==> config.mk <==
export PLATFORM = ihp-sg13g2
export DESIGN_NAME = spi_param_port
export DESIGN_NICKNAME = d
export VERILOG_FILES = /design/src/rtl/spi_param_port.sv
export SDC_FILE = /design/constraint.sdc
export NUM_CORES = 1
export LEC_CHECK = 0
export BUFFER_PORTS_ARGS = -buffer_cell sg13g2_buf_4
export CORE_ASPECT_RATIO = 0.8
export CORE_UTILIZATION = 62
export DETAILED_ROUTE_END_ITERATION = 6
export HOLD_SLACK_MARGIN = 0.08
export PLACE_DENSITY_LB_ADDON = 0.2
export SETUP_SLACK_MARGIN = 0.02
export SLEW_MARGIN = 30
export SYNTH_ARGS = -nofsm -noshare
export SYNTH_HDL_FRONTEND = slang
export SYNTH_SLANG_ARGS = --single-unit
export TNS_END_PERCENT = 50
==> constraint.sdc <==
create_clock -name clk -period 4.29 [get_ports clk]
set_clock_uncertainty 0.2 [all_clocks]
set_input_delay 0 -clock clk [delete_from_list [all_inputs] [get_ports clk]]
set_output_delay 0 -clock clk [all_outputs]
set_load 0.03 [all_outputs]
==> src/rtl/spi_param_port.sv <==
// SPI mode-0 slave giving word-wide access to a parameter memory.
// Frame: W flag, start address, then any number of PARAM_WIDTH-bit words.
module spi_param_port #(
  parameter int PARAM_WIDTH = 40,
  parameter int ADDR_WIDTH  = 8
) (
  input  logic                   clk,
  input  logic                   reset,
  input  logic                   spi_SCLK,
  input  logic                   spi_SSEL,
  input  logic                   spi_MOSI,
  output logic                   spi_MISO,
  output logic [ADDR_WIDTH-1:0]  rd_addr,
  output logic                   rd_en,
  input  logic [PARAM_WIDTH-1:0] rd_data,
  output logic [ADDR_WIDTH-1:0]  wr_addr,
  output logic [PARAM_WIDTH-1:0] wr_data,
  output logic                   wr_en,
  output logic                   busy,
  output logic                   frame_abort
);

  localparam int HDR_BITS = ADDR_WIDTH + 1;
  localparam int RW =
    (PARAM_WIDTH > HDR_BITS) ? PARAM_WIDTH : HDR_BITS;
  localparam int CW = $clog2(RW + 1);
  localparam logic [CW-1:0] HDR_LAST  = CW'(HDR_BITS - 1);
  localparam logic [CW-1:0] WORD_LAST = CW'(PARAM_WIDTH - 1);

  typedef enum logic [1:0] {
    IDLE,
    HEADER,
    DATA
  } state_t;

  state_t                 state;
  logic [1:0]             sclk_q;
  logic [1:0]             ssel_q;
  logic [1:0]             mosi_q;
  logic                   sclk_d;
  logic                   ssel_d;
  logic [CW-1:0]          bit_cnt;
  logic [RW-2:0]          rx_sr;
  logic [PARAM_WIDTH-1:0] tx_sr;
  logic [ADDR_WIDTH-1:0]  addr;
  logic                   wr_mode;
  logic                   load_pend;
  logic                   skip_shift;

  logic                   sclk_rise;
  logic                   sclk_fall;
  logic                   ssel_fall;
  logic                   ssel_s;
  logic [RW-1:0]          rx_word;
  logic [ADDR_WIDTH-1:0]  hdr_addr;
  logic                   hdr_w;

  // Edge detection and the word being completed by the current bit
  always_comb begin
    ssel_s    = ssel_q[1];
    sclk_rise = sclk_q[1] & ~sclk_d;
    sclk_fall = ~sclk_q[1] & sclk_d;
    ssel_fall = ~ssel_q[1] & ssel_d;
    rx_word   = {rx_sr, mosi_q[1]};
    hdr_addr  = rx_word[ADDR_WIDTH-1:0];
    hdr_w     = rx_word[ADDR_WIDTH];
  end

  // Synchronizers, frame FSM, shift registers and memory strobes
  always_ff @(posedge clk) begin
    if (reset) begin
      state       <= IDLE;
      sclk_q      <= '0;
      ssel_q      <= '0;
      mosi_q      <= '0;
      sclk_d      <= 1'b0;
      ssel_d      <= 1'b0;
      bit_cnt     <= '0;
      rx_sr       <= '0;
      tx_sr       <= '0;
      addr        <= '0;
      wr_mode     <= 1'b0;
      load_pend   <= 1'b0;
      skip_shift  <= 1'b0;
      spi_MISO    <= 1'b0;
      rd_addr     <= '0;
      rd_en       <= 1'b0;
      wr_addr     <= '0;
      wr_data     <= '0;
      wr_en       <= 1'b0;
      busy        <= 1'b0;
      frame_abort <= 1'b0;
    end else begin
      sclk_q      <= {sclk_q[0], spi_SCLK};
      ssel_q      <= {ssel_q[0], spi_SSEL};
      mosi_q      <= {mosi_q[0], spi_MOSI};
      sclk_d      <= sclk_q[1];
      ssel_d      <= ssel_q[1];
      rd_en       <= 1'b0;
      wr_en       <= 1'b0;
      frame_abort <= 1'b0;
      load_pend   <= rd_en;
      if (state != IDLE && ssel_s) begin
        // a frame cut mid-header or mid-word is dropped
        state       <= IDLE;
        busy        <= 1'b0;
        frame_abort <= (bit_cnt != '0);
        bit_cnt     <= '0;
        spi_MISO    <= 1'b0;
        skip_shift  <= 1'b0;
      end else begin
        unique case (state)
          IDLE: begin
            spi_MISO <= 1'b0;
            if (ssel_fall) begin
              state   <= HEADER;
              busy    <= 1'b1;
              bit_cnt <= '0;
            end
          end
          HEADER: begin
            spi_MISO <= 1'b0;
            if (sclk_rise) begin
              rx_sr <= rx_word[RW-2:0];
              if (bit_cnt == HDR_LAST) begin
                bit_cnt <= '0;
                state   <= DATA;
                wr_mode <= hdr_w;
                if (!hdr_w) begin
                  rd_en   <= 1'b1;
                  rd_addr <= hdr_addr;
                  addr    <= hdr_addr + 1'b1;
                end else begin
                  addr    <= hdr_addr;
                end
              end else begin
                bit_cnt <= bit_cnt + 1'b1;
              end
            end
          end
          DATA: begin
            if (sclk_rise) begin
              rx_sr <= rx_word[RW-2:0];
              if (bit_cnt == WORD_LAST) begin
                bit_cnt <= '0;
                addr    <= addr + 1'b1;
                if (wr_mode) begin
                  wr_en   <= 1'b1;
                  wr_addr <= addr;
                  wr_data <= rx_word[PARAM_WIDTH-1:0];
                end else begin
                  rd_en   <= 1'b1;
                  rd_addr <= addr;
                end
              end else begin
                bit_cnt <= bit_cnt + 1'b1;
              end
            end
            if (wr_mode) begin
              spi_MISO <= 1'b0;
            end else if (load_pend) begin
              tx_sr      <= rd_data;
              skip_shift <= 1'b1;
            end else if (sclk_fall) begin
              if (skip_shift) begin
                spi_MISO   <= tx_sr[PARAM_WIDTH-1];
                skip_shift <= 1'b0;
              end else begin
                spi_MISO <= tx_sr[PARAM_WIDTH-2];
                tx_sr    <= {tx_sr[PARAM_WIDTH-2:0], 1'b0};
              end
            end
          end
          default: state <= IDLE;
        endcase
      end
    end
  end

endmodule
**Word-level counts from Yosys, hierarchy flattened**

Cells that the tools add are included.

- Register bits after elaboration: 167
- Input bits: 45
- Output and inout port bits: 61
- Logic and storage cells: 114

- $add $sub $neg: 3
- Eq/ne operators: 14
- Muxes and demuxes: 41
- Bitwise gates (word level): 11
- Reductions and logical operators: 24

Operator list:

| operator | number |
|---|---|
| $mux 40 | 3 |
| $mux 8 | 11 |
| $pmux 8 s2 | 2 |
| $mux 6 | 5 |
| $pmux 6 s3 | 1 |
| $add 8x1->8 const B | 2 |
| $ne 2x2->1 const B | 8 |
| $mux 1 | 13 |
| $reduce_and 4->1 | 3 |
| $reduce_and 5->1 | 2 |
| $reduce_and 3->1 | 3 |
| $not 1->1 | 8 |
| $reduce_and 8->1 | 1 |
| $reduce_bool 2->1 | 4 |
| $reduce_or 2->1 | 4 |
| $add 6x1->6 const B | 1 |
| $eq 6x4->1 const B | 1 |
| $eq 6x6->1 const B | 1 |
| $mux 2 | 3 |
| $ne 3x3->1 const B | 2 |
| $pmux 2 s3 | 1 |
| $reduce_and 6->1 | 1 |
| $reduce_bool 6->1 | 1 |
| $reduce_or 5->1 | 1 |
| other kinds (8) | 11 |

**Depth between registers and ports, before layout**

Gate-level depths: netlist of the first run.

- Word-level depth: 6
- Gate-level depth with buffers: 9

**Worst setup path before layout of the first run**

No wires, ideal clock.

- Path type: register to register
- Start: register state[0]
- End: register rd_addr[1]
- Library setup time: 0.118 ns
- Arrival: 1.139 ns
- Required time: 3.972 ns
- Path slack: 2.833 ns
- Cell stages (with the launch flop): 9
- Period minus slack after synthesis: 1.457 ns
- Cells stage by stage: dfrbpq_1 buf_8 nand2b_1 buf_2 or4_1 a21oi_2 nand2_2 buf_8 mux2_1

- Longest elaborated chain between the ends: 4

RTL lines:

| element | line | text |
|---|---|---|
| start: declaration | 36 | `state_t state;` |
| start signal: assignment | 72 | `state <= IDLE;` |
| start signal: assignment | 105 | `state <= IDLE;` |
| start signal: assignment | 116 | `state <= HEADER;` |
| branches (longest 4 deep; another with $reduce_and 8->1) | - |  |
| end signal: assignment | 131 | `rd_addr <= hdr_addr;` |
| end signal: assignment | 153 | `rd_addr <= addr;` |
| end: declaration | 13 | `output logic [ADDR_WIDTH-1:0] rd_addr,` |

Parallel ways; which one is timed is not known.
A chain may end at the register's enable or synchronous reset.

**Worst setup path after layout of the first run**

- Start: register state[1]
- End: register tx_sr[4]

- Longest elaborated chain between the ends: 4

RTL lines:

| element | line | text |
|---|---|---|
| $reduce_bool 2->1 | 103 | `if (state != IDLE && ssel_s) begin` |
| $logic_and 1x1->1 | 103 |  |
| $not 1->1 (no line) | - |  |
| $reduce_and 5->1 (no line) * | - |  |
| end signal: assignment | 162 | `tx_sr <= rd_data;` |
| end signal: assignment | 170 | `tx_sr <= {tx_sr[PARAM_WIDTH-2:0], 1'b0};` |
| end: declaration | 44 | `logic [PARAM_WIDTH-1:0] tx_sr;` |

Every way passes the cells marked *; elsewhere a longest branch is shown, timed or not.

==> impl_metrics.json, run 1 <==
{
  "status": "finished, violations left",
  "violations": "fanout limit",
  "grt_overflow": 0,
  "max_stage_delay_ps": 390,
  "ys_ff_latch": 167,
  "synth_top_cell_area_share_pct": 55.6,
  "cp-startpoint": "state[1]",
  "avgSynthCellArea_um2": 16.6,
  "path_cells": "nand2b_1 > nor3_1 > and2_1 > buf_1 > buf_1 > buf_1 > nor2_1 > nor3_1 > dlygate4sd3_1",
  "multi_input_area_mm2": 0.00578,
  "path_delay_family": "buffers and inverters",
  "die_y_um": 173,
  "rows": 36,
  "max_freq_ghz": 0.424,
  "grt_pass1_vias": 7367,
  "cp_max_fo": 8,
  "rsz0062_at_grt": "no",
  "cp.required_ps": 4340,
  "yosysSeqAreaShare_pct": 55.6,
  "synth_area_mm2": 0.0147,
  "vias": 7124,
  "finalHoldViolCount": 0,
  "crit_end": "tx_sr[4]",
  "die_area_mm2": 0.0358,
  "hp-class": "reg -> reg",
  "cp_num_buf_inv": 4,
  "wl_per_cell_um": 23.7,
  "finalCoreUtilization_pct": 84.3,
  "critical_path_class": "reg -> reg",
  "taps": 0,
  "slew_headroom_pct": 80.7,
  "r2r-end": "tx_sr[4]",
  "cts_inserted_buffers": 49,
  "clock_latency_ps": 370,
  "cts_setup_buffers": 0,
  "die_w_um": 207,
  "yosys.area.top_type": "dfrbpq_1",
  "worstSetupEndpointType": "flop",
  "diodes": 0,
  "fin_crit_ps": 2360,
  "r2r_start": "state[1]",
  "initial_core_util_pct": 62.9,
  "vdd_ir_drop_max_uv": 4130,
  "crit_arrival_ps": 2410,
  "grt_antenna_before_repair": 0,
  "avgViaCountPerCell": 5.64,
  "area_delta_synth_final_pct": 33.9,
  "final_cells": 1264,
  "layout_common_cells": "nand2_1 (202), dfrbpq_1 (167), tiehi (167)",
  "seqCellArea_mm2": 0.00818,
  "cts_buffer_depth": 3,
  "grt_max_degree": 17,
  "fin_setup_tns_ps": 0,
  "netlist_instances": 888,
  "dpl.cell_count": 1155,
  "drv_fanout": 1,
  "grt_pass1_wl_um": 48500,
  "coreArea_mm2": 0.0234,
  "power-per-cell-area_mw_per_mm2": 195,
  "tightestPinTransition_ps": 483,
  "first_pass_iters": 5,
  "start_kind": "flop",
  "path_depth": 9,
  "routed_wl_um": 30000,
  "total_power_mw": 3.84,
  "hold_depth": 1,
  "setup_viol": 0,
  "cpMostUsedCell": "buf_1",
  "io-pin-count": 106,
  "final_common_cell": "nand2_1",
  "slowest_stage": "dlygate4sd3_1",
  "min_from": "rd_en",
  "drt_iter0_drc": 401,
  "dp_hpwl_um": 19600,
  "cts_htree_levels": 5,
  "maxSlewViolCount": 0,
  "ys_warn_count": 1,
  "synth_area_leaders": "dfrbpq_1 (56%), nand2_1 (10%), a21oi_1 (7.1%)",
  "globalplace.congestion": 0.487,
  "cts.clk_slew.worst_paths_ps": 30,
  "synth_flop_cell": "dfrbpq_1",
  "ctsResizeCount": 0,
  "fin_crit_sh_pct": 54.9,
  "drive_gt1_share_pct": 12.6,
  "power_leakage_nw": 384,
  "ff2ff_setup_slack_ps": 1930,
  "port_buffers": 105,
  "grt_usage_pct": 11.4,
  "cts_tree": "done",
  "holdBufCountCts": 53,
  "placed_area_mm2": 0.0173,
  "fillers": 828,
  "clock-sinks": 167,
  "cts-root-buf": "buf_8",
  "rr_worst_depth": 9,
  "drcViolationCount": 0,
  "synth_cell_types": 33,
  "final_cell_area_mm2": 0.0197,
  "final_nets": 1304,
  "postRouteAntennaNets": 0,
  "max_cap_violations": 0
}
==> through the flow <==
step | hold slack [ps] | setup WS, ps
floorplan | -110 | 2830
global placement | -46.2 | 2430
detailed placement | -43.3 | 2300
CTS | 82.5 | 2030
global route | 87.6 | 1820
finish | 92.7 | 1930
==> worst register-to-register path, delay by kind of cell, from the launching register on <==
family                 cells  stage delay, ps
and+or+nand+nor            5             840
DFF                        1             260
buffers and inverters      4             950
==> where the power goes <==
part,internal [mW],switching [mW],total (mW)
sequential,2.11,0.00183,2.11
combinational,0.0521,0.0499,0.102
clock,1.11,0.518,1.63
==> worst min path at each step <==
stage / slack, ps / to
5_1_grt: 90 / tx_sr[19]
6_report: 90 / load_pend
3_3_place_gp: -50 / ssel_q[0]
2_1_floorplan: -110 / mosi_q[0]
3_5_place_dp: -40 / ssel_q[0]
4_1_cts: 80 / tx_sr[7]
==> per-layer routing <==
layer | global-route usage, % | vias to the layer above | wire [um]
Metal1 | - | 3658 | -
Metal4 | 0.495 | 5 | 1430
Metal2 | 30.0 | 3238 | 16700
Metal3 | 16.3 | 223 | 11800
Metal5 | 0 | - | 51
==> synthesized netlist by cell type (10+ instances only) <==
library cell and number:
nand2_1 202, nor3_1 51, dfrbpq_1 167, nor2_1 95, nand2b_1 10, a21oi_1 116, nor2b_1 26, o21ai_1 20
inv_1 12, buf_1 58, buf_2 12, mux2_1 46
==> flip-flops by register name, summed over array words and instances, names as in the netlist <==
name         flops
addr             8
bit_cnt          6
busy             1
frame_abort      1
load_pend        1
mosi_q           2
rd_addr          8
rd_en            1
rx_sr           39
sclk_d           1
sclk_q           2
skip_shift       1
spi_MISO         1
ssel_d           1
ssel_q           2
state            2
tx_sr           40
wr_addr          8
wr_data         40
wr_en            1
wr_mode          1
==> kinds of logic after synthesis <==
family / synth area share (%)
XOR/XNOR: 0.888
multiplexers: 5.67
AO/OA/AOI/OAI: 9.56
buffers and inverters: 5.12
AND/OR/NAND/NOR: 23.1
flip-flops: 55.6
other: 0.0493
==> cell type report <==
class	instances	share of cell area [%]
multi-input cells	629	29.3
repair buffers	233	14.9
clock inverters	7	0.193
clock buffers	49	7.63
tie cells	167	6.15
flip-flops and latches	167	41.5
inverters	12	0.331
(Power assumes the default switching activity.)
==> run 2: changes to the inputs <==
--- a/config.mk
+++ b/config.mk
@@ -7,7 +7,7 @@
 export LEC_CHECK = 0
 export BUFFER_PORTS_ARGS = -buffer_cell sg13g2_buf_4
 export CORE_ASPECT_RATIO = 0.8
-export CORE_UTILIZATION = 62
+export CORE_UTILIZATION = 58
 export DETAILED_ROUTE_END_ITERATION = 6
 export HOLD_SLACK_MARGIN = 0.08
 export PLACE_DENSITY_LB_ADDON = 0.2
==> constraint.sdc (replaced) <==
create_clock -name clk -period 2.3 [get_ports clk]
set_clock_uncertainty 0.2 [all_clocks]
set_input_delay 0 -clock clk [delete_from_list [all_inputs] [get_ports clk]]
set_output_delay 0 -clock clk [all_outputs]
set_load 0.03 [all_outputs]
==> run 2 against run 1 <==
The flow still finishes with violations (fanout limit). Cell count up 0.55%. Design area up 0.50%. Worst setup slack worse by 1700 ps. Via count down 3.6%. Die area up 5.6%. Clock power up 85%. Sequential share of layout area down 0.21 points. Count of clock-buffer cells in the layout unchanged. Utilization down 4.5 points.
==> impl_metrics.json, run 2 (synthesis results as in run 1) <==
{
  "layout_common_cells": "nand2_1 (202), dfrbpq_1 (167), tiehi (167)",
  "coreArea_mm2": 0.0248,
  "finalHoldViolCount": 0,
  "max_freq_ghz": 0.476,
  "violations": "fanout limit",
  "top_layer_used": "Metal5",
  "rows": 37,
  "grt_usage_pct": 10.5,
  "cts_inserted_buffers": 49,
  "die_w_um": 213,
  "final_nets": 1311,
  "initial_core_util_pct": 59.3,
  "wl_metal2_um": 16300,
  "cts_tree": "done",
  "crit_arrival_ps": 2150,
  "power_leakage_nw": 467,
  "grt_max_degree": 17,
  "die_area_mm2": 0.0378,
  "first_pass_iters": 5,
  "grt_overflow": 0,
  "io-pin-count": 106,
  "cts.clk_slew.worst_paths_ps": 30,
  "maxSlewViolCount": 0,
  "vdd_ir_drop_max_uv": 10900,
  "rsz0062_at_grt": "no",
  "die_y_um": 177,
  "max_cap_violations": 0,
  "drcViolationCount": 0,
  "wl_per_cell_um": 22.8,
  "cpMostUsedCell": "buf_1",
  "cts_setup_buffers": 0,
  "start_kind": "flop",
  "placed_area_mm2": 0.0174,
  "finalCoreUtilization_pct": 79.8,
  "ff2ff_setup_slack_ps": 200,
  "cp_max_fo": 8,
  "taps": 0,
  "fin_crit_sh_pct": 91.4,
  "diodes": 0,
  "path_cells": "nand2b_1 > nor3_2 > and2_1 > buf_1 > buf_1 > nor2_1 > nor3_1 > dlygate4sd3_1",
  "cts_buffer_depth": 3,
  "clock-sinks": 167,
  "worstSetupEndpointType": "flop",
  "avgViaCountPerCell": 5.40,
  "area_delta_synth_final_pct": 34.6,
  "postRouteAntennaNets": 0,
  "globalplace.congestion": 0.482,
  "metal3_length_um": 12000,
  "power-per-cell-area_mw_per_mm2": 361,
  "cts-root-buf": "buf_8",
  "reg.largest.list": "tx_sr (40), wr_data (40), rx_sr (39)",
  "metal4_length_um": 697,
  "clock_latency_ps": 370,
  "fin_crit_ps": 2100,
  "grt_pass1_wl_um": 46400,
  "final_cell_area_mm2": 0.0198,
  "drt_iter0_drc": 309,
  "setup_viol": 0,
  "status": "finished, violations left",
  "slowest_stage": "dlygate4sd3_1",
  "routed_wl_um": 29000,
  "slew_headroom_pct": 87.2,
  "grt_pass1_vias": 7243,
  "grt_antenna_before_repair": 0,
  "dp_hpwl_um": 20200,
  "hp-class": "reg -> reg",
  "critical_path_class": "reg -> reg",
  "port_buffers": 105,
  "cp.required_ps": 2350,
  "drive_gt1_share_pct": 12.9,
  "vias": 6865,
  "cts_htree_levels": 5,
  "tightestPinTransition_ps": 321,
  "fin_setup_tns_ps": 0,
  "final_common_cell": "nand2_1",
  "max_stage_delay_ps": 390,
  "drv_fanout": 1,
  "fillers": 960
}
run 2: cell count changes in the layout (fill, tap and decap cells not counted):
cell           change
nor3_2             +1
buf_1              +1
buf_2              +3
nor3_1             -1
dlygate4sd3_1      +2
buf_8              +1
run 2: what timing repair did:
action / in CTS / in global routing
resized for setup: 0 / 1
endpoints found under the setup margin: 0 / 1
hold endpoints to repair: 113 / 0
hold buffers: 55 / 0
run 2: path summary, 6_finish.rpt:
kind	start	end	depth (start not counted)
setup / recovery	state[1]	tx_sr[6]	8
setup reg to reg	state[1]	tx_sr[6]	8
hold reg to reg	rd_en	load_pend	1
hold / removal	rd_en	load_pend	1
run 2: report_power, final:
part | internal [mW] | switching [mW] | total [mW]
Sequential | 3.94 | 0.00357 | 3.94
Clock | 2.07 | 0.947 | 3.02
Combinational | 0.0995 | 0.0933 | 0.193
Total | 6.11 | 1.04 | 7.16
run 2: through the flow:
stage                     total power, mW  cells  hold WS (ps)  worst slack [ps]
after floorplan                      4.04   1054          -110               843
after global placement               4.10   1160         -45.2               575
after detailed placement             4.10   1160         -45.6               469
after CTS                            7.17   1271          80.9               171
after global routing                 7.33   1271          96.7              38.7
final                                7.16   1271          79.9               198
run 2: critical path, delay by kind of cell (launching register included):
family	cells	cell delay (ps)
AND/OR/NAND/NOR	5	780
buffers and inverters	3	740
flip-flops	1	250
run 2: cell type report:
| cell class | count | area [um^2] | share of cell area (%) |
|---|---|---|---|
| flip-flops and latches | 167 | 8180 | 41.3 |
| repair buffers | 240 | 3020 | 15.3 |
| tie cells | 167 | 1210 | 6.12 |
| clock inverters | 7 | 38.1 | 0.192 |
| multi-input cells | 629 | 5780 | 29.2 |
| inverters | 12 | 65.3 | 0.330 |
| clock buffers | 49 | 1500 | 7.59 |
run 2: metal layers:
layer | global-route usage [%] | vias to the layer above
Metal5 | 0 | -
Metal4 | 0.390 | 6
Metal3 | 15.6 | 103
Metal2 | 27.2 | 3090
Metal1 | - | 3666
==> run 3: changes to the inputs <==
--- a/config.mk
+++ b/config.mk
@@ -6,8 +6,10 @@
 export NUM_CORES = 1
 export LEC_CHECK = 0
 export BUFFER_PORTS_ARGS = -buffer_cell sg13g2_buf_4
+export CELL_PAD_IN_SITES_DETAIL_PLACEMENT = 0
+export CELL_PAD_IN_SITES_GLOBAL_PLACEMENT = 1
 export CORE_ASPECT_RATIO = 0.8
-export CORE_UTILIZATION = 58
+export CORE_UTILIZATION = 46
 export DETAILED_ROUTE_END_ITERATION = 6
 export HOLD_SLACK_MARGIN = 0.08
 export PLACE_DENSITY_LB_ADDON = 0.2
==> run 3 against run 2 <==
The run still ends with fanout limit unresolved. Clock power is essentially flat. Cell count is 1.7% higher. Combinational power up 5%. Design area rose by 1.3%. Critical path depth is the same. Hold slack better by 12 ps. Die area up 21%. Critical path type unchanged. Critical endpoint is now tx_sr[1]. Largest cell class unchanged. Largest power group unchanged.
==> impl_metrics.json, run 3 (synthesis results as in run 1) <==
{
  "finalHoldViolCount": 0,
  "hp-class": "reg -> reg",
  "cts.clk_slew.worst_paths_ps": 30,
  "setup_ws_ps": 229,
  "initial_core_util_pct": 47.6,
  "drive_gt1_share_pct": 12.5,
  "slew_headroom_pct": 83.6,
  "cts_tree": "done",
  "clock-sinks": 167,
  "port_buffers": 105,
  "grt_max_degree": 17,
  "p_clk_share_pct": 42.2,
  "fin_crit_sh_pct": 90.0,
  "dpl.cell_count": 1169,
  "cts_htree_levels": 5,
  "grt_usage_pct": 8.15,
  "placed_area_mm2": 0.0174,
  "power-per-cell-area_mw_per_mm2": 357,
  "fin_setup_tns_ps": 0,
  "final_common_cell": "nand2_1",
  "power_leakage_nw": 809,
  "comb_power_share_pct": 2.8,
  "max_cap_violations": 0,
  "cp_max_fo": 8,
  "vdd_ir_drop_max_uv": 11700,
  "cts-root-buf": "buf_8",
  "holdWs_ps": 91.8,
  "worstSetupEndpointType": "flop",
  "drv_fanout": 1,
  "switching_share_pct": 14.6,
  "area_delta_synth_final_pct": 36.4,
  "setup_viol": 0,
  "postRouteAntennaNets": 0,
  "cts_buffer_depth": 3,
  "coreArea_mm2": 0.0309,
  "die_y_um": 195,
  "taps": 0,
  "maxSlewViolCount": 0,
  "p_int_mw": 6.12,
  "grt_overflow": 0,
  "io-pin-count": 106,
  "final_cells": 1293,
  "final_nets": 1333,
  "hold_depth": 1,
  "die_area_mm2": 0.0458,
  "diodes": 0,
  "grt_antenna_before_repair": 0,
  "finalCoreUtilization_pct": 64.9,
  "grt_pass1_vias": 7147,
  "rsz0062_at_grt": "no",
  "crit_arrival_ps": 2120,
  "routed_wl_um": 27800,
  "pwr-share-seq_pct": 55.0,
  "clock_latency_ps": 370,
  "drt_iter0_drc": 385,
  "avgViaCountPerCell": 5.19,
  "violations": "fanout limit",
  "critical_path_class": "reg -> reg",
  "max_freq_ghz": 0.483,
  "rr_worst_depth": 8,
  "rows": 41,
  "final_cell_area_mm2": 0.0201,
  "fin_crit_ps": 2070,
  "cp.required_ps": 2350,
  "reg.largest.list": "tx_sr (40), wr_data (40), rx_sr (39)",
  "tightestPinTransition_ps": 411,
  "vias": 6714,
  "grt_pass1_wl_um": 45100,
  "globalplace.congestion": 0.496,
  "die_w_um": 235,
  "total_power_mw": 7.17,
  "layout_common_cells": "nand2_1 (202), dfrbpq_1 (167), tiehi (167)",
  "wl_per_cell_um": 21.5,
  "dp_hpwl_um": 20100,
  "drcViolationCount": 0,
  "first_pass_iters": 4,
  "status": "finished, violations left",
  "start_kind": "flop",
  "dp_slack_ps": 427,
  "cts_inserted_buffers": 49,
  "p_switching_mw": 1.05
}
## run 3: worst paths after layout
check / start / endpoint / slack, ps
worst max register to register: state[1] / tx_sr[1] / 230
worst max-delay path: state[1] / tx_sr[1] / 230
worst min-delay path: rd_en / load_pend / 90
worst min register to register: rd_en / load_pend / 90
## run 3: per-layer routing
layer / wire, um / share of wire, % / track usage, %
Metal4: 322 / 1.2 / 0
Metal3: 12400 / 45 / 13.6
Metal2: 15100 / 54 / 19.5
Metal5: 0 / 0 / 0
## run 3: timing repair
item	4_1_cts	5_1_grt
hold buffers	68	0
setup buffers	0	0
hold endpoints to repair	106	0
resized for setup	0	0
endpoints found under the setup margin	0	0
## run 3: worst max-delay path: stages, from the launching register on
cell           delay, ps
dfrbpq_1             250
nand2b_1             220
nor3_1               230
nand2_1              280
buf_2                180
buf_1                 90
nor2_1                70
nor3_1                40
dlygate4sd3_1        380
## run 3: layout make-up
type / instances / area, um^2
timing repair buffer: 262 / 3290
inverter: 12 / 65.3
sequential: 167 / 8180
fill: 1566 / 10900
multi-input combinational: 629 / 5780
tie: 167 / 1210
clock buffer: 49 / 1500
clock inverter: 7 / 38.1
## run 3: power by group through the flow
stage	Sequential (mW)	Clock, mW	Combinational [mW]
floorplan	3.98	0	0.0679
global route	3.94	3.20	0.222
detailed placement	3.98	0	0.126
CTS	3.94	3.07	0.195
global placement	3.98	0	0.126
finish	3.94	3.02	0.202
